File: config.mk
export PLATFORM = ihp-sg13g2
export DESIGN_NAME = thee_pga_agc_ctrl_flat
export DESIGN_NICKNAME = d
export VERILOG_FILES = /design/src/rtl/thee_pga_agc_pkg.sv /design/src/rtl/thee_pga_agc_ctrl_if.sv /design/src/rtl/thee_pga_peak_win.sv /design/src/rtl/thee_pga_agc_ctrl.sv /design/src/flat_wrapper.sv
export SDC_FILE = /design/constraint.sdc
export NUM_CORES = 1
export LEC_CHECK = 0
export ABC_AREA = 1
export BUFFER_PORTS_ARGS = -buffer_cell sg13g2_buf_2
export CORE_AREA = 18 18 104 116
export CTS_CLUSTER_DIAMETER = 60
export DETAILED_ROUTE_END_ITERATION = 10
export DIE_AREA = 0 0 122 134
export GPL_TIMING_DRIVEN = 1
export PLACE_DENSITY_LB_ADDON = 0.1
export SETUP_SLACK_MARGIN = 0.2
export SLEW_MARGIN = 20
export SYNTH_ARGS = -nofsm -noshare
export SYNTH_HDL_FRONTEND = slang
export SYNTH_SLANG_ARGS = --single-unit
File: constraint.sdc
create_clock -name clk -period 1.4 [get_ports clk]
set_input_delay 0.07 -clock clk [delete_from_list [all_inputs] [get_ports clk]]
set_output_delay 0.07 -clock clk [all_outputs]
set_load 0.01 [all_outputs]
File: src/rtl/thee_pga_agc_pkg.sv
// Shared types and defaults for the PGA automatic gain controller.
package thee_pga_agc_pkg;

  typedef enum logic [1:0] {
    IDLE    = 2'd0,
    SETTLE  = 2'd1,
    MEASURE = 2'd2,
    ADJUST  = 2'd3
  } agc_state_t;

  localparam int DEF_HI_THR        = 200;
  localparam int DEF_LO_THR        = 64;
  localparam int DEF_SETTLE_CYCLES = 4;
  localparam int DEF_WIN_SAMPLES   = 4;
  localparam int CNT_BITS          = 16;

endpackage

File: src/rtl/thee_pga_agc_ctrl_if.sv
// Bus between the ADC magnitude path, the AGC and the amplifier gain input.
// Optional manual override ports exist only when THEE_PGA_AGC_MANUAL_EN is defined.
interface thee_pga_agc_ctrl_if #(
  parameter int GAIN_BITS = 3,
  parameter int MAG_BITS  = 8
);
  // sample_valid qualifies sample_mag for exactly one cycle; there is no
  // back-pressure, so every valid cycle seen in MEASURE is consumed.
  logic                          en;
  logic                          sample_valid;
  logic [MAG_BITS-1:0]           sample_mag;
  logic [GAIN_BITS-1:0]          dig_gain;
  logic                          gain_update;
  logic                          locked;
  logic                          range_err;
  thee_pga_agc_pkg::agc_state_t  state;
`ifdef THEE_PGA_AGC_MANUAL_EN
  logic                          man_en;
  logic [GAIN_BITS-1:0]          man_gain;

  modport master (output en, sample_valid, sample_mag, man_en, man_gain,
                  input  dig_gain, gain_update, locked, range_err, state);
  modport slave  (input  en, sample_valid, sample_mag, man_en, man_gain,
                  output dig_gain, gain_update, locked, range_err, state);
`else
  modport master (output en, sample_valid, sample_mag,
                  input  dig_gain, gain_update, locked, range_err, state);
  modport slave  (input  en, sample_valid, sample_mag,
                  output dig_gain, gain_update, locked, range_err, state);
`endif
endinterface

File: src/rtl/thee_pga_peak_win.sv
// Measurement window: counts valid samples and tracks their peak magnitude.
module thee_pga_peak_win
  import thee_pga_agc_pkg::*;
#(
  parameter int MAG_BITS    = 8,
  parameter int WIN_SAMPLES = DEF_WIN_SAMPLES
) (
  input  logic                clk,
  input  logic                rst,
  input  logic                clear,
  input  logic                valid,
  input  logic [MAG_BITS-1:0] mag,
  output logic [MAG_BITS-1:0] peak,
  output logic                done
);

  localparam logic [CNT_BITS-1:0] LAST = CNT_BITS'(WIN_SAMPLES - 1);

  logic [CNT_BITS-1:0] cnt;

  // done fires in the cycle the last sample is accepted; peak already
  // includes that sample on the following cycle.
  assign done = valid && !clear && (cnt == LAST);

  always_ff @(posedge clk or posedge rst) begin
    if (rst) begin
      cnt  <= '0;
      peak <= '0;
    end else if (clear) begin
      cnt  <= '0;
      peak <= '0;
    end else if (valid) begin
      peak <= (mag > peak) ? mag : peak;
      cnt  <= done ? '0 : cnt + CNT_BITS'(1);
    end
  end

endmodule

File: src/rtl/thee_pga_agc_ctrl.sv
// AGC sequencer: settle, measure a window, step the gain one LSB toward the window.
// Define THEE_PGA_AGC_MANUAL_EN to add the man_en/man_gain override.
module thee_pga_agc_ctrl
  import thee_pga_agc_pkg::*;
#(
  parameter int GAIN_BITS     = 3,
  parameter int MAG_BITS      = 8,
  parameter int GAIN_INIT     = 0,
  parameter int HI_THR        = DEF_HI_THR,
  parameter int LO_THR        = DEF_LO_THR,
  parameter int SETTLE_CYCLES = DEF_SETTLE_CYCLES,
  parameter int WIN_SAMPLES   = DEF_WIN_SAMPLES
) (
  input logic              clk,
  input logic              rst,
  thee_pga_agc_ctrl_if.slave bus
);

  localparam logic [MAG_BITS-1:0]  HI_T        = MAG_BITS'(HI_THR);
  localparam logic [MAG_BITS-1:0]  LO_T        = MAG_BITS'(LO_THR);
  localparam logic [GAIN_BITS-1:0] GAIN_MAX    = '1;
  localparam logic [GAIN_BITS-1:0] GAIN_RST    = GAIN_BITS'(GAIN_INIT);
  localparam logic [CNT_BITS-1:0]  SETTLE_LAST = CNT_BITS'(SETTLE_CYCLES - 1);

  agc_state_t           state;
  logic [CNT_BITS-1:0]  settle_cnt;
  logic [GAIN_BITS-1:0] gain;
  logic                 gain_update;
  logic                 locked;
  logic                 range_err;
  logic [MAG_BITS-1:0]  peak;
  logic                 win_done;
  logic                 step_dn;
  logic                 step_up;
  logic                 in_range;
  logic                 man_active;
  logic [GAIN_BITS-1:0] man_gain;

`ifdef THEE_PGA_AGC_MANUAL_EN
  assign man_active = bus.man_en;
  assign man_gain   = bus.man_gain;
`else
  assign man_active = 1'b0;
  assign man_gain   = gain;
`endif

  thee_pga_peak_win #(
    .MAG_BITS    (MAG_BITS),
    .WIN_SAMPLES (WIN_SAMPLES)
  ) u_peak_win (
    .clk   (clk),
    .rst   (rst),
    .clear (state != MEASURE),
    .valid (bus.sample_valid),
    .mag   (bus.sample_mag),
    .peak  (peak),
    .done  (win_done)
  );

  always_comb begin
    step_dn  = (peak > HI_T) && (gain != '0);
    step_up  = (peak < LO_T) && (gain != GAIN_MAX);
    in_range = (peak >= LO_T) && (peak <= HI_T);
  end

  always_ff @(posedge clk or posedge rst) begin
    if (rst) begin
      state       <= IDLE;
      settle_cnt  <= '0;
      gain        <= GAIN_RST;
      gain_update <= 1'b0;
      locked      <= 1'b0;
      range_err   <= 1'b0;
    end else if (man_active) begin
      state       <= IDLE;
      settle_cnt  <= '0;
      gain        <= man_gain;
      gain_update <= (man_gain != gain);
      locked      <= 1'b0;
      range_err   <= 1'b0;
    end else begin
      gain_update <= 1'b0;
      case (state)
        IDLE: begin
          settle_cnt <= '0;
          if (bus.en) state <= SETTLE;
        end
        SETTLE: begin
          if (settle_cnt == SETTLE_LAST) begin
            settle_cnt <= '0;
            state      <= MEASURE;
          end else begin
            settle_cnt <= settle_cnt + CNT_BITS'(1);
          end
        end
        MEASURE: begin
          if (win_done) state <= ADJUST;
        end
        ADJUST: begin
          if (step_dn || step_up) begin
            gain        <= step_dn ? gain - GAIN_BITS'(1) : gain + GAIN_BITS'(1);
            gain_update <= 1'b1;
            locked      <= 1'b0;
            range_err   <= 1'b0;
            state       <= SETTLE;
          end else begin
            // no step possible: either in the window or pinned at a code limit
            locked    <= in_range;
            range_err <= !in_range;
            state     <= MEASURE;
          end
        end
        default: state <= IDLE;
      endcase
      // disable wins over every state, but a step decided this cycle still lands
      if (!bus.en) begin
        state      <= IDLE;
        settle_cnt <= '0;
        locked     <= 1'b0;
        range_err  <= 1'b0;
      end
    end
  end

  assign bus.dig_gain    = gain;
  assign bus.gain_update = gain_update;
  assign bus.locked      = locked;
  assign bus.range_err   = range_err;
  assign bus.state       = state;

endmodule

File: src/flat_wrapper.sv
// flat-port wrapper written by rule: the top's interface ports become plain ports
module thee_pga_agc_ctrl_flat import thee_pga_agc_pkg::*;
#(
  parameter int GAIN_BITS     = 3,
  parameter int MAG_BITS      = 8,
  parameter int GAIN_INIT     = 0,
  parameter int HI_THR        = DEF_HI_THR,
  parameter int LO_THR        = DEF_LO_THR,
  parameter int SETTLE_CYCLES = DEF_SETTLE_CYCLES,
  parameter int WIN_SAMPLES   = DEF_WIN_SAMPLES
)
  (clk, rst, bus_en, bus_sample_valid, bus_sample_mag, bus_dig_gain, bus_gain_update, bus_locked, bus_range_err, bus_state);
  thee_pga_agc_ctrl_if #(.GAIN_BITS(GAIN_BITS), .MAG_BITS(MAG_BITS)) bus_i ();
  input logic clk;
  input logic rst;
  input wire logic [$bits(bus_i.en)-1:0] bus_en;
  input wire logic [$bits(bus_i.sample_valid)-1:0] bus_sample_valid;
  input wire logic [$bits(bus_i.sample_mag)-1:0] bus_sample_mag;
  output wire logic [$bits(bus_i.dig_gain)-1:0] bus_dig_gain;
  output wire logic [$bits(bus_i.gain_update)-1:0] bus_gain_update;
  output wire logic [$bits(bus_i.locked)-1:0] bus_locked;
  output wire logic [$bits(bus_i.range_err)-1:0] bus_range_err;
  output wire logic [$bits(bus_i.state)-1:0] bus_state;
  assign bus_i.en = bus_en;
  assign bus_i.sample_valid = bus_sample_valid;
  assign bus_i.sample_mag = bus_sample_mag;
  assign bus_dig_gain = bus_i.dig_gain;
  assign bus_gain_update = bus_i.gain_update;
  assign bus_locked = bus_i.locked;
  assign bus_range_err = bus_i.range_err;
  assign bus_state = bus_i.state;
  thee_pga_agc_ctrl #(.GAIN_BITS(GAIN_BITS), .MAG_BITS(MAG_BITS), .GAIN_INIT(GAIN_INIT), .HI_THR(HI_THR), .LO_THR(LO_THR), .SETTLE_CYCLES(SETTLE_CYCLES), .WIN_SAMPLES(WIN_SAMPLES)) u_core (.clk(clk), .rst(rst), .bus(bus_i));
endmodule
==> results of run 1 <==
sequential cells by signal, summed over array words and instances (netlist names):
register,flops
u_core.u_peak_win.cnt,16
u_core.settle_cnt,16
u_core.bus.range_err,1
u_core.u_peak_win.peak,8
u_core.bus.state,2
u_core.bus.gain_update,1
u_core.bus.dig_gain,3
u_core.bus.locked,1
what timing repair did:
item | in CTS | in global routing
setup buffers | 4 | 26
resized for setup | 8 | 53
setup endpoints to repair | 17 | 27
endpoints found under the hold margin | 0 | 8
pin swaps | 5 | 21
hold buffers | 0 | 8
final timing paths:
check | start | to | slack [ns] | cells after the start
min reg2reg | u_core.bus.locked$_DFFE_PP0P_ | u_core.bus.locked$_DFFE_PP0P_ | 0.29 | 2
max | u_core.u_peak_win.peak[7]$_DFFE_PP0P_ | u_core.u_peak_win.peak[0]$_DFFE_PP0P_ | 0.24 | 12
max in group asynchronous | rst | u_core.u_peak_win.cnt[14]$_DFFE_PP0P_ | 0.89 | 4
min in group asynchronous | rst | u_core.settle_cnt[12]$_DFFE_PP0P_ | 0.22 | 2
max reg2reg | u_core.u_peak_win.peak[7]$_DFFE_PP0P_ | u_core.u_peak_win.peak[0]$_DFFE_PP0P_ | 0.24 | 12
min | bus_sample_valid | u_core.u_peak_win.cnt[0]$_DFFE_PP0P_ | 0.05 | 3
routing by layer:
| metal | vias up | global-route usage [%] | share of wire, % |
|---|---|---|---|
| Metal1 | 1309 | - | - |
| Metal3 | 63 | 9.72 | 38 |
| Metal2 | 1045 | 18.8 | 58 |
| Metal5 | - | 0 | 0 |
| Metal4 | 0 | 0 | 4.0 |
kinds of logic after synthesis:
group	synth area share, %
AND/OR/NAND/NOR	35.7
buffers and inverters	6.22
flip-flops	49.8
AO/OA/AOI/OAI	7.11
XOR/XNOR	1.23
layout by cell type, fill, tap and decap left out, drive strengths merged, types with 11 or more instances in the layout:
cell	netlist	routed
a21oi	14	14
nor2b	11	11
nor2	48	48
nor3	25	25
nand2	61	61
dfrbpq	48	48
o21ai	19	19
nand3	27	27
inv	50	50
buf	3	76
critical path: stages, from the launching register on:
cell	delay (ns)
dfrbpq_2	0.21
inv_2	0.04
nand2_2	0.04
o21ai_1	0.06
nor2_2	0.07
nand4_1	0.14
nand2b_1	0.12
nand2_2	0.04
nand2_2	0.07
nor2_2	0.07
buf_8	0.10
nand2_2	0.05
nand2_2	0.03
stage by stage:
step | power (mW) | hold WS, ns | worst slack (ns) | area (µm²)
4_1_cts | 3.19 | 0.00211 | 0.180 | 5230
2_1_floorplan | 2.46 | 0.167 | 0.283 | 4720
3_3_place_gp | 2.65 | 0.249 | 0.197 | 5020
5_1_grt | 3.38 | 0.0313 | 0.131 | 5730
6_report | 3.24 | 0.0535 | 0.238 | 5730
3_5_place_dp | 2.66 | 0.253 | 0.131 | 5020
report_power, final:
group	total [mW]	switching (mW)	internal, mW
Combinational	0.600	0.354	0.245
Sequential	2.12	0.0817	2.03
Clock	0.522	0.285	0.236
cell type report:
cell class | count | area, µm² | area share (%)
Timing Repair Buffer | 75 | 709 | 12.4
Clock buffer | 9 | 131 | 2.28
Inverter | 50 | 285 | 4.97
Sequential cell | 48 | 2380 | 41.6
Multi-Input combinational cell | 240 | 2220 | 38.8
==> metrics.md, run 1 <==
| Metric | Value |
|---|---|
| Status | completed |
| DRT Metal2 WL | 4730 µm |
| Largest area contributor in the netlist | dfrbpq_1 |
| Synth cell count leaders | nand2_1, inv_1, dfrbpq_1 |
| Die width | 122 µm |
| Initial antenna violation count | 0 |
| Max VDD drop | 7.32 mV |
| Max-slew violation count | 0 |
| PwrDens | 565 mW/mm² |
| F_max | 0.860 GHz |
| CTS clk-pin slew, worst paths | 0.05 ns |
| Die height | 134 µm |
| Root Driver | buf_4 |
| Die ar. | 0.0163 mm² |
| Critical path peak fanout | 8 |
| Synth Cell Area | 0.00472 mm² |
| Fin crit period | 1.16 ns |
| Final ANT Viol Nets | 0 |
| Overflow after GRT | 0 |
| CP arrival | 1.27 ns |
| Max-cap violation count | 0 |
| Vias per Instance | 5.73 |
| Initial core utilization | 58.5% |
| Final setup TNS | 0 ns |
| Synth top area share | 49.8% |
| CTS tree | done |
| WP data required | 1.51 ns |
| Io pins | 20 |
| Number of buffers added on ports | 19 |
| Sequential area share after synthesis | 49.8% |
| Area delta synth->final | 21.2% |
| Post-Route WL | 8110 µm |
| Tapcell Cnt | 0 |
| WL/cell | 19.2 µm |
| Post-DP HPWL | 5740 µm |
| Routed wire length on Metal3 | 3050 µm |
| Leak | 180 nW |
| Share of cells above drive strength 1 | 23.5% |
| Syn Nets | 353 |
| DRT iter0 DRCs | 203 |
| Core area | 0.00807 mm² |
| Unrepaired setup endpoints after global routing | true |
| Num rows | 25 |
| Final setup fails | 0 |
| Dpl cells | 375 |
| Antenna diode count | 0 |
| Hold WC Path Type | in2reg |
| Final Skew | 0.00437 ns |
| Largest net degree at the start of global routing | 9 |
| Synthesis Warnings | 1 |
| Clock tree sinks | 48 |
| Synth area leaders | dfrbpq_1, nand2_1, nor2_1 |
| Vias | 2,417 |
| #FFs+latches synth | 48 |
| Worst Setup Start Kind | flop |
| Worst Setup End Kind | flop |
| Post-route insts no fill | 422 |
| Clk Latency, worst-skew pair | 0.23 ns |
| Syn Area/Cell | 13.9 µm² |
| WL Metal4 | 324 µm |
| Residual DRC | 0 |
| Max-fanout violation count | 0 |
| Synth Flop Type | dfrbpq_1 |
| Number of global-route vias before repair | 2,263 |
| H-tree depth | 3 |
| # fillers | 380 |
| CTS Buffer Depth | 2 |
| Unique masters post-synth | 22 |
| First-pass GRT wire length | 12,800 µm |
| Final GP Congestion | 0.466 |
| Slew HR | 91.3% |
| Most common cell in the netlist | nand2_1 |
| Cells after synthesis | 341 |
| Final Util | 70.9% |
| Final Hold Viols | 0 |
| Final period utilization | 83.0% |
| NumNets Final | 436 |
| Tightest Pin Transition | 0.217 ns |
| First drt pass iteration count | 6 |
| Num CTS Buffers | 9 |
| Total track usage | 6.90% |
| Crit Path Class | reg2reg |
(Power assumes the default switching activity.)
==> inputs of run 2 (changes only) <==
==> constraint.sdc (replaced) <==
create_clock -name clk -period 1.2 [get_ports clk]
set_input_delay 0.06 -clock clk [delete_from_list [all_inputs] [get_ports clk]]
set_output_delay 0.06 -clock clk [all_outputs]
set_load 0.01 [all_outputs]
==> metrics.md, run 2 (synthesized netlist as in run 1, its figures left out) <==
| Metric | Value |
|---|---|
| Initial antenna violation count | 0 |
| Vias per Instance | 5.58 |
| Io pins | 20 |
| Final GP Congestion | 0.467 |
| H-tree depth | 3 |
| First drt pass iteration count | 4 |
| Worst Setup End Kind | flop |
| Number of buffers added on ports | 19 |
| Worst setup margin | -0.000468 ns |
| Tapcell Cnt | 0 |
| Clk Latency, worst-skew pair | 0.23 ns |
| Footprint of the multi-input gates | 0.00239 mm² |
| CP arrival | 1.31 ns |
| Failing checks | negative setup slack |
| First-pass GRT wire length | 13,200 µm |
| Leak | 152 nW |
| Slew HR | 90.8% |
| Residual DRC | 0 |
| CTS clk-pin slew, worst paths | 0.05 ns |
| Max-cap violation count | 0 |
| PwrDens | 627 mW/mm² |
| Routed wire length on Metal3 | 3310 µm |
| Overflow after GRT | 0 |
| WL/cell | 19.2 µm |
| F_max | 0.833 GHz |
| Critical path peak fanout | 2 |
| Die ar. | 0.0163 mm² |
| Number of global-route vias before repair | 2,322 |
| Final ANT Viol Nets | 0 |
| Worst Setup Start Kind | flop |
| Post-route insts no fill | 474 |
| WP data required | 1.31 ns |
| Seq. cell area | 0.00239 mm² |
| Leading cell type in the layout, fill and taps excluded | buf_1 |
| Initial core utilization | 58.5% |
| Max-fanout violation count | 0 |
| WL Metal4 | 352 µm |
| Vias | 2,647 |
| DRT iter0 DRCs | 190 |
| Status | finished, violations left |
| Area delta synth->final | 34.9% |
| Final Skew | 0.00431 ns |
| NumNets Final | 481 |
| Dpl cells | 382 |
| Final setup fails | 1 |
| CTS Buffer Depth | 2 |
| Clock tree sinks | 48 |
| Final Hold Viols | 0 |
| # fillers | 330 |
| Largest net degree at the start of global routing | 9 |
| Post-DP HPWL | 5760 µm |
| Max-slew violation count | 0 |
| Crit Path Class | reg2reg |
| Hold WC Path Type | in2reg |
| Commonest cells after routing, fill and taps aside | buf_1, buf_2, nand2_2, nor2_1, inv_1 |
| Core area | 0.00807 mm² |
| Num rows | 25 |
| Die height | 134 µm |
| Final setup TNS | -0.000468 ns |
| Largest registers | u_core.settle_cnt x16, u_core.u_peak_win.cnt x16, u_core.u_peak_win.peak x8 |
| Final period utilization | 100% |
| Max VDD drop | 12.2 mV |
| Num CTS Buffers | 9 |
| Total track usage | 7.08% |
| Antenna diode count | 0 |
| DRT Metal2 WL | 5430 µm |
| Post-Route WL | 9090 µm |
| Unrepaired setup endpoints after global routing | true |
| Fin crit period | 1.20 ns |
| Die width | 122 µm |
| Share of cells above drive strength 1 | 35.0% |
| CTS tree | done |
| Tightest Pin Transition | 0.232 ns |
| Root Driver | buf_4 |
## run 2: routing by layer
metal	global-route usage [%]	part of all wire, %	vias to the layer above
Metal5	0	0	-
Metal1	-	-	1409
Metal2	20.0	60	1172
Metal3	9.41	36	66
Metal4	0	3.9	0
## run 2: layout make-up
cell class | instances | share of cell area, %
Inverter | 50 | 5.10
Sequential cell | 48 | 37.6
Clock buffer | 16 | 2.85
Timing Repair Buffer | 120 | 16.9
Multi-Input combinational cell | 240 | 37.6
## run 2: worst paths after layout
check	startpoint	to	slack, ns	depth (start not counted)
worst max register to register	u_core.settle_cnt[5]$_DFFE_PP0P_	u_core.settle_cnt[9]$_DFFE_PP0P_	-0.0005	10
min in group asynchronous	rst	u_core.u_peak_win.cnt[13]$_DFFE_PP0P_	0.08	2
max in group asynchronous	rst	u_core.bus.dig_gain[0]$_DFFE_PP0P_	0.77	4
worst min register to register	u_core.u_peak_win.cnt[1]$_DFFE_PP0P_	u_core.u_peak_win.cnt[1]$_DFFE_PP0P_	0.30	2
worst min-delay path	bus_sample_valid	u_core.u_peak_win.cnt[0]$_DFFE_PP0P_	0.04	3
worst max-delay path	u_core.settle_cnt[5]$_DFFE_PP0P_	u_core.settle_cnt[9]$_DFFE_PP0P_	-0.0005	10
## run 2: worst max-delay path: stages, from the launching register on
cell	delay, ns
dfrbpq_2	0.19
nand3_1	0.10
nor2_2	0.07
buf_1	0.08
buf_1	0.06
buf_1	0.07
buf_1	0.07
buf_2	0.07
nand3_1	0.13
a21oi_1	0.13
a21o_1	0.12
## run 2: per-stage QoR
step / utilization, % / power [mW] / hold slack (ns) / cell area [µm²] / setup slack (ns)
after detailed placement: 63.8 / 3.13 / 0.241 / 5150 / 0.0235
final: 78.9 / 4.00 / 0.0350 / 6370 / -0.000468
after global placement: 63.8 / 3.11 / 0.236 / 5150 / 0.0718
after floorplan: - / 2.89 / 0.154 / 4810 / 0.103
after global routing: 78.9 / 4.16 / 0.0169 / 6370 / -0.108
after CTS: 71.2 / 3.87 / 0.00123 / 5750 / 0.0469
## run 2: timing repair
action,CTS,global route
gates resized for setup,30,77
endpoints found under the setup margin,32,41
setup buffers,37,31
pin swaps,17,38
hold endpoints to repair,2,6
hold buffers,2,6
## run 2: report_power, final
group          total, mW  switching [mW]  internal, mW
Combinational      0.839           0.489         0.350
Clock              0.706           0.364         0.342
Sequential          2.45          0.0764          2.38
